File: src/rtl/carry_select_adder_16.sv
// Registered carry-select adder: {cout,s} = a + b + cin, one cycle of latency.
// Define CSA_RIPPLE_CHECK_EN to add a parallel ripple adder and a registered mismatch flag.
module carry_select_adder_16 #(
    parameter int WIDTH = 16,
    parameter int BLOCK = 4
) (
    input  logic             clk,
    input  logic             rst,
    input  logic             in_valid,
    input  logic [WIDTH-1:0] a,
    input  logic [WIDTH-1:0] b,
    input  logic             cin,
    output logic             out_valid,
    output logic [WIDTH-1:0] s,
    output logic             cout
`ifdef CSA_RIPPLE_CHECK_EN
    ,
    output logic             mismatch
`endif
);

    localparam int NBLK = WIDTH / BLOCK;

    if (WIDTH % BLOCK != 0) begin : g_width_check
        $error("carry_select_adder_16: WIDTH must be a multiple of BLOCK");
    end

    // Full-adder ripple over one block; returns {carry_out, sum}.
    function automatic logic [BLOCK:0] ripple_blk(input logic [BLOCK-1:0] x,
                                                  input logic [BLOCK-1:0] y,
                                                  input logic             c);
        logic [BLOCK-1:0] acc;
        logic             cc;
        cc = c;
        for (int i = 0; i < BLOCK; i++) begin
            acc[i] = x[i] ^ y[i] ^ cc;
            cc     = (x[i] & y[i]) | (cc & (x[i] ^ y[i]));
        end
        return {cc, acc};
    endfunction

    logic [NBLK:0]    blk_carry;
    logic [WIDTH-1:0] sum_cs;

    assign blk_carry[0] = cin;

    for (genvar k = 0; k < NBLK; k++) begin : g_blk
        if (k == 0) begin : g_ripple
            assign {blk_carry[1], sum_cs[BLOCK-1:0]} =
                ripple_blk(a[BLOCK-1:0], b[BLOCK-1:0], cin);
        end else begin : g_select
            logic [BLOCK:0] r0;
            logic [BLOCK:0] r1;
            // Both carry-in hypotheses are computed in parallel; the incoming carry only drives the mux.
            assign r0 = ripple_blk(a[k*BLOCK +: BLOCK], b[k*BLOCK +: BLOCK], 1'b0);
            assign r1 = ripple_blk(a[k*BLOCK +: BLOCK], b[k*BLOCK +: BLOCK], 1'b1);
            assign sum_cs[k*BLOCK +: BLOCK] = blk_carry[k] ? r1[BLOCK-1:0] : r0[BLOCK-1:0];
            assign blk_carry[k+1]           = blk_carry[k] ? r1[BLOCK]     : r0[BLOCK];
        end
    end

    // NOTE: sequential state uses non-blocking assignments so every register samples pre-edge values.
    always_ff @(posedge clk) begin
        if (rst) begin
            out_valid <= 1'b0;
            s         <= '0;
            cout      <= 1'b0;
        end else begin
            out_valid <= in_valid;
            if (in_valid) begin
                s    <= sum_cs;
                cout <= blk_carry[NBLK];
            end
        end
    end

`ifdef CSA_RIPPLE_CHECK_EN
    function automatic logic [WIDTH:0] ripple_full(input logic [WIDTH-1:0] x,
                                                   input logic [WIDTH-1:0] y,
                                                   input logic             c);
        logic [WIDTH-1:0] acc;
        logic             cc;
        cc = c;
        for (int i = 0; i < WIDTH; i++) begin
            acc[i] = x[i] ^ y[i] ^ cc;
            cc     = (x[i] & y[i]) | (cc & (x[i] ^ y[i]));
        end
        return {cc, acc};
    endfunction

    logic [WIDTH:0] ref_sum;
    assign ref_sum = ripple_full(a, b, cin);

    always_ff @(posedge clk) begin
        if (rst) begin
            mismatch <= 1'b0;
        end else if (in_valid) begin
            mismatch <= (ref_sum != {blk_carry[NBLK], sum_cs});
        end
    end
`endif

endmodule

File: config.mk
export PLATFORM = asap7
export DESIGN_NAME = carry_select_adder_16
export DESIGN_NICKNAME = d
export VERILOG_FILES = /design/src/rtl/carry_select_adder_16.sv
export SDC_FILE = /design/constraint.sdc
export NUM_CORES = 1
export LEC_CHECK = 0
export BUFFER_PORTS_ARGS = -buffer_cell BUFx2_ASAP7_75t_R
export CAP_MARGIN = 15
export CORE_MARGIN = 2
export CORE_UTILIZATION = 51
export CORNER = TC
export CTS_CLUSTER_SIZE = 12
export DETAILED_ROUTE_END_ITERATION = 8
export PLACE_DENSITY = 0.95
export SLEW_MARGIN = 5
export SYNTH_ARGS = -nofsm -noshare
export SYNTH_HDL_FRONTEND = slang
export SYNTH_SLANG_ARGS = --single-unit
File: constraint.sdc
# times in ps, capacitances in fF
create_clock -name clk -period 1690 [get_ports clk]
set_clock_uncertainty 10 [all_clocks]
set_input_delay 338 -clock clk [delete_from_list [all_inputs] [get_ports clk]]
set_output_delay 338 -clock clk [all_outputs]
set_load 1 [all_outputs]
-- After elaboration in Yosys (flattened, before gate mapping)
Index checks and enable logic that the tools add are counted.
- register bits: 18
- input bits: 36
- output and inout port bits: 18
- logic and storage cells: 113
- bitwise logic cells: 104
- muxes and demuxes: 6
- operators with widths (cell ; count):
    $and 1x1->1 ; 38
    $xor 1x1->1 ; 38
    $or 1x1->1 ; 25
    $mux 4 ; 3
    $mux 1 ; 3
    $not 1->1 ; 3

-- Logic depth before layout (Yosys ltp)
Gate-level depths: netlist of the first run.
- depth after elaboration: 12
- depth in mapped cells: 30
- depth with buffers taken out: 30

-- Least setup slack after synthesis of the first run
No wires, ideal clock.
- path type: input port to flip-flop
- from: in b[0]
- to: reg s[15]
- library setup time: 20.1 ps
- data arrival time: 996.9 ps
- slack: 662.9 ps
- data required time: 1659.9 ps
- buffers on the path: 0
- cell stages on the path: 30
- path through: FAx1 INVx1 FAx1 INVx1 FAx1 INVx1 FAx1 INVx1 MAJx2 FAx1 INVx1 FAx1 INVx1 FAx1 INVx1 MAJx2 FAx1 INVx1 FAx1 INVx1 FAx1 INVx1 MAJx2 FAx1 INVx1 FAx1 INVx1 FAx1 NAND2x1 OA211x2
- cells in the longest elaborated chain, start to end: 12
- elaborated cells between the ends (all ways): 13
- those cells by class: 3 x mux; 10 x bitwise
- ends and longest elaborated chain (item ; line ; RTL):
    start, declared ; 11 ; input logic [WIDTH-1:0] b,
    $xor 1x1->1 ; 37 ; cc = (x[i] & y[i]) | (cc & (x[i] ^ y[i]));
    $and 1x1->1 ; 37 ;
    $or 1x1->1 * ; 37 ;
    $and 1x1->1 * ; 37 ;
    $or 1x1->1 * ; 37 ;
    $and 1x1->1 * ; 37 ;
    $or 1x1->1 * ; 37 ;
    $and 1x1->1 * ; 37 ;
    $or 1x1->1 * ; 37 ;
    $mux 1 * (2 in a row) ; 58 ; assign blk_carry[k+1] = blk_carry[k] ? r1[BLOCK] : r0[BLOCK];
    $mux 4 * ; 57 ; assign sum_cs[k*BLOCK +: BLOCK] = blk_carry[k] ? r1[BLOCK-1:0] : r0[BLOCK-1:0];
    end signal, assigned ; 71 ; s <= sum_cs;
    end, declared ; 14 ; output logic [WIDTH-1:0] s,
Every way passes the cells marked *; elsewhere a longest branch is shown, timed or not.
A chain may end at the register's enable or synchronous reset.

-- Final worst setup path of the first run
Ends and elaborated chain as after synthesis.

==> results of run 1 <==
[per-stage QoR]
stage / area [µm²] / util
after floorplan: 15.0 / -
after global placement: 19.2 / 0.701
after detailed placement: 19.2 / 0.701
after CTS: 19.6 / 0.713
after global routing: 19.6 / 0.713
final: 19.6 / 0.713
[sequential cells by signal, indices dropped and copies added (netlist names)]
signal / flops
cout: 1
out_valid: 1
s: 16
[tightest hold or removal path, stage by stage (launching register included)]
cell and delay, ps:
DFFHQNx1 55, AO21x1 21, AOI21x1 8
[how the worst max path moves through the flow]
stage,from,to,slack (ps),cells after the start
floorplan,b[0],s[15],663,30
CTS,b[0],s[15],655,31
global placement,b[0],s[15],611,31
global route,b[0],s[15],618,31
finish,b[0],s[15],665,31
detailed placement,b[0],s[15],603,31
[area by class of cell]
class / count / area, µm² / share of cell area
multi-input cells: 57 / 7.61 / 0.389
flip-flops and latches: 18 / 5.25 / 0.268
repair buffers: 53 / 3.86 / 0.197
inverters: 32 / 1.40 / 0.0715
well taps: 38 / 1.11 / 0.0566
clock buffers: 4 / 0.335 / 0.0171
[Yosys cell counts]
cell	n	area (µm²)
BUFx6f	2	0.292
BUFx12f	1	0.262
DFFHQNx1	18	5.25
XNOR2x1	3	0.525
OA211x2	14	1.63
XNOR2x2	3	0.481
AOI21x1	2	0.233
AND2x2	1	0.0875
NAND2x1	14	1.22
INVx1	32	1.40
OA21x2	2	0.204
AO21x1	2	0.175
FAx1	13	2.65
MAJx2	3	0.394
BUFx3	2	0.175
[placed cells by master, fill, tap and decap left out]
| cell type | synthesis | final |
|---|---|---|
| OA21x2 | 2 | 2 |
| MAJx2 | 3 | 3 |
| OA211x2 | 14 | 14 |
| BUFx2 | 0 | 56 |
| XNOR2x1 | 3 | 3 |
| INVx1 | 32 | 32 |
| NAND2x1 | 14 | 14 |
| DFFHQNx1 | 18 | 18 |
| BUFx4f | 0 | 1 |
| AND2x2 | 1 | 1 |
| FAx1 | 13 | 13 |
| AOI21x1 | 2 | 2 |
| AO21x1 | 2 | 2 |
| XNOR2x2 | 3 | 3 |
[power by group]
part | internal, mW | total, mW | switching (mW)
clock | 0.00291 | 0.00690 | 0.00399
combinational | 0.00594 | 0.0114 | 0.00547
sequential | 0.0140 | 0.0144 | 0.000355
[logic make-up after synthesis]
logic type,Yosys count
AND/OR/NAND/NOR,15
AO/OA/AOI/OAI,20
adder cells (fa/ha/maj),16
flip-flops,18
buffers and inverters,37
XOR/XNOR,6
[per-layer routing]
metal,part of all wire,vias up,GRT usage,wire (µm)
M1,-,407,-,-
M2,0.34,552,0.0902,109
M3,0.40,67,0.0789,130
M4,0.16,29,0.0381,51
M5,0.090,0,0.0251,29
M6,0,0,0,0
M7,0,-,0,0
==> qor.txt, run 1 <==
final setup margin = 665 ps
Final ANT Viol Nets = 0
register bit total from synthesis = 18
number of global-route vias before repair = 1080
fillcell total = 160
complex-gate fraction of the synthesized area = 0.150
core area = 27.4 µm²
Post-Place Worst Slack = 603 ps
Antenna diodes = 0
Die X-Extent = 9.42 µm
count of cell types in the netlist = 15
Mapped Cells = 112
Initial Utilization = 0.547
area delta synth->final = 30.5%
port bufs = 53
Ports = 54
area share of fa/ha/maj cells after synthesis = 0.203
# clock sinks = 18
power density over cell area = 1670 mW/mm²
hold path start = s[12]
clock transition at the registers of the reported paths = 32 ps
status = completed
critical path's largest stage delay = 50 ps
WHS Endpoint = s[12]
worst-path fanout max = 2
share of cells above drive strength 1 = 0.488
drt first pass iters = 2
vias = 1055
Tot Pwr = 0.0327 mW
average vias per placed instance = 5.22
simple logic cell fraction of the synthesized area = 0.0875
final hold vios = 0
DRC viols = 0
Final setup viols = 0
Hold Path Cell Cnt = 2
Data required, critical path = 1713 ps
achievable clock frequency = 0.975 GHz
crit share post-route = 0.607
largest net degree at the start of global routing = 34
Cell Area, Synth = 15.0 µm²
Layout Nets = 214
worst slew pin tran = 136 ps
LEAKAGE = 13.8 nW
Period minus WS final = 1025 ps
RR Endpoint = s[4]
CP bufs+invs = 13
syn avg cell area = 0.134 µm²
Final Wtd Congestion = 0.511
area of the die = 88.8 µm²
Setup CP Type = input port to flip-flop
RSZ-0062 raised after global routing = no
post-route setup TNS = 0 ps
worst skew pair latency = 45 ps
cts repair resizes = 0
H-Tree Depth = 1
Slew HR = 0.574
first-pass GRT wire length = 534 µm
Max Root-Sink Buffers = 2
combinational family with the most area after synthesis = adder cells
Seq/Total Area, Yosys = 0.350
CP startpoint kind = input port
min-delay worst type = flip-flop to flip-flop
post-synthesis xor/xnor area fraction = 0.0671
Yosys warning count = 1
Final Max Slew Viols = 0
DP HPWL = 282 µm
Crit path max-delay family = adder cells
TritonCTS Buffers = 3
Worst EP arrival = 1048 ps
postcts setup bufs = 0
# rows = 19
Slowest cell on crit path = FAx1
First DRT Iteration DRCs = 32
Layout Cells excl Fill = 202
Crit. End Element = flip-flop
WL/cell = 1.59 µm
Root Buffer = BUFx2
maximum vdd drop = 0.941 mV
Die Span Y = 9.42 µm
cell mode on critical path = FAx1
Overflow after GRT = 0
Synthesized Nets = 161
Min Hold Slack = 55.9 ps
R2R Path Start = s[4]
CTS tree = done
placed cells = 198
MaxCap Viol Count = 0
FF-to-FF setup slack = 1561 ps
hold buffers post-CTS = 0
R2R cell count = 3
Routed WL = 321 µm
GR Util All Layers = 0.0468
No activity file was read; power rests on OpenSTA's default activity.
==> run 2, diff against run 1 <==
--- a/config.mk
+++ b/config.mk
@@ -8,11 +8,11 @@
 export BUFFER_PORTS_ARGS = -buffer_cell BUFx2_ASAP7_75t_R
 export CAP_MARGIN = 15
 export CORE_MARGIN = 2
-export CORE_UTILIZATION = 51
+export CORE_UTILIZATION = 48
 export CORNER = TC
 export CTS_CLUSTER_SIZE = 12
 export DETAILED_ROUTE_END_ITERATION = 8
-export PLACE_DENSITY = 0.95
+export PLACE_DENSITY = 0.91
 export SLEW_MARGIN = 5
 export SYNTH_ARGS = -nofsm -noshare
 export SYNTH_HDL_FRONTEND = slang
==> constraint.sdc (replaced) <==
# times in ps, capacitances in fF
create_clock -name clk -period 980 [get_ports clk]
set_clock_uncertainty 10 [all_clocks]
set_input_delay 196 -clock clk [delete_from_list [all_inputs] [get_ports clk]]
set_output_delay 196 -clock clk [all_outputs]
set_load 1 [all_outputs]
==> qor.txt, run 2 (synthesis gave the netlist of run 1 again) <==
critical path's largest stage delay = 48 ps
Crit. End Element = flip-flop
number of global-route vias before repair = 1131
WL/cell = 1.62 µm
Layout Nets = 214
vias = 1057
power share of the clock group = 0.206
Final Max Slew Viols = 0
port bufs = 53
Worst Setup SP = b[0]
Routed WL = 330 µm
Slew HR = 0.574
first-pass GRT wire length = 535 µm
internal power = 0.0394 mW
RR Endpoint = s[4]
cell mode on critical path = FAx1
DP HPWL = 295 µm
GR Util All Layers = 0.0457
core area = 29.7 µm²
FF-to-FF setup slack = 851 ps
Flop pwr share = 0.442
worst skew pair latency = 44 ps
area of the die = 91.9 µm²
post-layout util = 0.660
Final setup viols = 0
Overflow after GRT = 0
hold buffers post-CTS = 0
Root Buffer = BUFx2
min-delay worst type = flip-flop to flip-flop
biggest registers after layout = s: 16 flops, cout: 1 flops, out_valid: 1 flops
R2R cell count = 3
Ports = 54
# clock sinks = 18
Antenna diodes = 0
MaxCap Viol Count = 0
# rows = 20
post-route setup TNS = 0 ps
postcts setup bufs = 0
achievable clock frequency = 1.10 GHz
cts repair resizes = 0
Gate power share = 0.352
drt first pass iters = 3
Initial Utilization = 0.504
Die Span Y = 9.59 µm
First DRT Iteration DRCs = 36
power density over cell area = 2860 mW/mm²
Final ANT Viol Nets = 0
R2R Path Start = s[4]
Final Wtd Congestion = 0.550
CP startpoint kind = input port
LEAKAGE = 13.8 nW
Setup CP Type = input port to flip-flop
H-Tree Depth = 1
status = completed
Max Root-Sink Buffers = 2
RSZ-0062 raised after global routing = no
crit share post-route = 0.924
worst slew pin tran = 136 ps
area of the multi-input gates = 7.61 µm²
TritonCTS Buffers = 3
Biggest register = s
WHS Endpoint = s[12]
Sw Pwr = 0.0167 mW
worst-path fanout max = 2
largest net degree at the start of global routing = 34
CTS tree = done
Slowest cell on crit path = FAx1
Period minus WS final = 905 ps
hold path start = s[12]
maximum vdd drop = 1.41 mV
max reg flops = 16
average vias per placed instance = 5.18
Switching Fraction = 0.297
most common cell after layout, fill and taps aside = BUFx2
commonest non-fill, non-tap cells in the layout = BUFx2 (56), INVx1 (32), DFFHQNx1 (18)
Hold Path Cell Cnt = 2
Worst EP arrival = 927 ps
Data required, critical path = 1002 ps
area delta synth->final = 30.9%
Min Hold Slack = 56.1 ps
Die X-Extent = 9.59 µm
share of cells above drive strength 1 = 0.488
final hold vios = 0
DRC viols = 0
Storage cell area = 5.25 µm²
fillcell total = 171
clock transition at the registers of the reported paths = 30 ps
## run 2: cell counts in the layout (fill, tap and decap cells not counted)
Identical to the previous run, type by type.
## run 2: power by group through the flow
stage	Sequential [mW]	Clock [mW]	Combinational [mW]
after floorplan	0.0256	0	0.0138
after global routing	0.0249	0.0122	0.0210
after detailed placement	0.0257	0	0.0200
final	0.0248	0.0115	0.0198
after CTS	0.0248	0.0118	0.0201
after global placement	0.0257	0	0.0196
## run 2: layout make-up
class,instances,area share
Multi-Input combinational cell,57,0.388
Sequential cell,18,0.267
Timing Repair Buffer,53,0.197
Inverter,32,0.0713
Tap cell,40,0.0594
Clock buffer,4,0.0171
## run 2: layer usage
layer / global-route usage / up-vias / share of wire / wire (µm)
M6: 0 / 0 / 0 / 0
M2: 0.0922 / 550 / 0.35 / 115
M3: 0.0849 / 76 / 0.44 / 146
M7: 0 / - / 0 / 0
M5: 0.0169 / 0 / 0.061 / 20
M1: - / 407 / - / -
M4: 0.0311 / 24 / 0.15 / 48
## run 2: stage by stage
stage | cells | setup slack [ps] | power [mW] | instance area (µm²)
6_report | 204 | 74.7 | 0.0561 | 19.6
5_1_grt | 204 | 31.4 | 0.0581 | 19.6
4_1_cts | 204 | 66.6 | 0.0567 | 19.6
3_5_place_dp | 200 | 14.6 | 0.0457 | 19.3
3_3_place_gp | 200 | 38.5 | 0.0453 | 19.3
2_1_floorplan | 112 | 94.9 | 0.0395 | 15.0
## run 2: critical path: cells and delay by family
family	cells	cell delay (ps)
adders and majority gates	16	447
buffers and inverters	13	234
AOI/OAI and AO/OA	1	30
and+or+nand+nor	1	17
## run 2: how the worst max path moves through the flow
stage / slack [ps] / to / cells past startpoint
floorplan: 95 / s[15] / 30
global placement: 38 / s[15] / 31
detailed placement: 15 / s[15] / 31
CTS: 67 / s[15] / 31
global route: 31 / s[15] / 31
finish: 75 / s[15] / 31
==> run 3, diff against run 2 <==
--- a/config.mk
+++ b/config.mk
@@ -5,6 +5,7 @@
 export SDC_FILE = /design/constraint.sdc
 export NUM_CORES = 1
 export LEC_CHECK = 0
+export ABC_AREA = 1
 export BUFFER_PORTS_ARGS = -buffer_cell BUFx2_ASAP7_75t_R
 export CAP_MARGIN = 15
 export CORE_MARGIN = 2
@@ -12,7 +13,7 @@
 export CORNER = TC
 export CTS_CLUSTER_SIZE = 12
 export DETAILED_ROUTE_END_ITERATION = 8
-export PLACE_DENSITY = 0.91
+export PLACE_DENSITY = 0.9
 export SLEW_MARGIN = 5
 export SYNTH_ARGS = -nofsm -noshare
 export SYNTH_HDL_FRONTEND = slang
==> qor.txt, run 3 <==
Final ANT Viol Nets = 0
Levels on crit path = 30
most common cell after layout, fill and taps aside = BUFx2
Synth Flop Type = DFFHQNx1
Crit. End Element = flip-flop
cell mode on critical path = FAx1
most common cell in the netlist = INVx1
WL/cell = 1.66 µm
largest net degree at the start of global routing = 22
Yosys warning count = 1
average vias per placed instance = 5.10
Biggest register = s
R2R Path Start = cout
Setup CP Type = input port to flip-flop
CTS tree = done
max reg flops = 16
DRC viols = 0
Worst EP arrival = 887 ps
vias = 1065
share of cells above drive strength 1 = 0.396
First DRT Iteration DRCs = 11
LEAKAGE = 13.7 nW
Synthesized Nets = 167
commonest cells in the netlist = INVx1 (30), AOI21x1 (20), DFFHQNx1 (18), AO21x1 (17), FAx1 (13)
commonest non-fill, non-tap cells in the layout = BUFx2 (56), INVx1 (30), AOI21x1 (20)
register bit total from synthesis = 18
MaxCap Viol Count = 0
Synth async-reset ratio = 0
hold buffers post-CTS = 0
Hold Path Cell Cnt = 2
M4 Routed Length = 56 µm
post-route setup TNS = 0 ps
Root Buffer = BUFx2
combinational family with the most area after synthesis = compound AO/OA/AOI/OAI gates
Slowest cell on crit path = FAx1
port bufs = 53
post-synthesis xor/xnor area fraction = 0.0612
DP HPWL = 309 µm
Mapped Cells = 118
Layout Nets = 219
Ports = 54
area of the die = 94.6 µm²
Cell Area, Synth = 15.7 µm²
status = completed
worst slew pin tran = 101 ps
area delta synth->final = 28.5%
critical path's largest stage delay = 46 ps
first-pass GRT wire length = 561 µm
largest area contributor in the netlist = DFFHQNx1
Worst Setup SP = b[0]
Min Hold Slack = 55.2 ps
RSZ-0062 raised after global routing = no
M2 WL = 129 µm
CP startpoint kind = input port
Initial Utilization = 0.514
drt first pass iters = 2
Post-Layout Inst Area = 20.2 µm²
# rows = 20
crit share post-route = 0.884
simple logic cell fraction of the synthesized area = 0.0222
clock transition at the registers of the reported paths = 32 ps
Setup crit end = s[15]
power density over cell area = 2780 mW/mm²
postcts setup bufs = 0
Max Root-Sink Buffers = 2
Final Wtd Congestion = 0.549
achievable clock frequency = 1.15 GHz
Crit path max-delay family = adder cells
Die Span Y = 9.72 µm
Routed WL = 346 µm
RR Endpoint = cout
cts repair resizes = 0
worst-path fanout max = 2
Final Max Slew Viols = 0
Overflow after GRT = 0
top-area cell type share of the netlist area = 0.334
biggest registers after layout = s: 16 flops, cout: 1 flops, out_valid: 1 flops
Antenna diodes = 0
Die X-Extent = 9.72 µm
final hold vios = 0
area share of fa/ha/maj cells after synthesis = 0.194
CP bufs+invs = 13
Slew HR = 0.686
# clock sinks = 18
Data required, critical path = 1000 ps
number of global-route vias before repair = 1136
core area = 30.6 µm²
Cell Area, Placed = 19.9 µm²
Seq/Total Area, Yosys = 0.334
count of cell types in the netlist = 15
H-Tree Depth = 1
maximum vdd drop = 1.53 mV
min-delay worst type = flip-flop to flip-flop
GR Util All Layers = 0.0444
complex-gate fraction of the synthesized area = 0.243
FF-to-FF setup slack = 857 ps
Final setup viols = 0
syn avg cell area = 0.133 µm²
ranking of synthesized cells by area = DFFHQNx1 (33%), FAx1 (17%), AOI21x1 (15%), AO21x1 (9.5%), INVx1 (8.3%)
TritonCTS Buffers = 3
Period minus WS final = 867 ps
worst skew pair latency = 45 ps
DR WL M3 = 146 µm
R2R cell count = 2
-- run 3: cell count changes after synthesis, sizes merged, moves of 2 or more --
| cell | change |
|---|---|
| AOI21 | +18 |
| AO21 | +15 |
| OA211 | -14 |
| NAND2 | -11 |
| XNOR2 | -3 |
| XOR2 | +3 |
| OA21 | -2 |
-- run 3: cells by family (layout without fill, tap and decap cells) --
family,Yosys count,after routing
AO/OA/AOI/OAI,37,37
XOR/XNOR,6,6
adder cells (fa/ha/maj),16,16
buffers and inverters,37,88
flip-flops,18,18
AND/OR/NAND/NOR,4,4
-- run 3: final cells by class --
type	instances	area, µm²
Tap cell	40	1.17
Clock buffer	4	0.335
Fill cell	158	10.4
Sequential cell	18	5.25
Multi-Input combinational cell	63	8.18
Inverter	31	1.41
Timing Repair Buffer	53	3.86
-- run 3: how the worst min path moves through the flow --
stage / to / slack, ps / from
after floorplan: s[0] / 54 / s[0]
after CTS: s[6] / 56 / s[6]
after global placement: s[4] / 56 / s[4]
after detailed placement: s[6] / 57 / s[6]
final: s[2] / 55 / s[2]
after global routing: s[11] / 57 / s[11]
-- run 3: power breakdown --
| part | switching, mW | total (mW) | internal (mW) |
|---|---|---|---|
| Clock | 0.00682 | 0.0118 | 0.00503 |
| Combinational | 0.00974 | 0.0191 | 0.00934 |
| Sequential | 0.00109 | 0.0252 | 0.0241 |
-- run 3: worst min-delay path, delay by kind of cell, from the launching register on --
kind	cells	cell delay, ps
flip-flops	1	55
AO/OA/AOI/OAI	2	29
-- run 3: stage by stage --
step                      total power, mW  utilization  std cells  setup WS, ps
after floorplan                    0.0394            -        118           111
after global placement             0.0451        0.649        205          67.5
after detailed placement           0.0455        0.649        205          54.6
after CTS                          0.0566        0.660        209           104
after global routing               0.0583        0.660        209          71.5
final                              0.0561        0.660        209           113
-- run 3: per-layer routing --
| layer | global-route usage | up-vias | part of all wire |
|---|---|---|---|
| M7 | 0 | - | 0 |
| M5 | 0.0131 | 0 | 0.040 |
| M4 | 0.0400 | 24 | 0.16 |
| M2 | 0.0905 | 541 | 0.37 |
| M3 | 0.0761 | 67 | 0.42 |
| M1 | - | 433 | - |
| M6 | 0 | 0 | 0 |
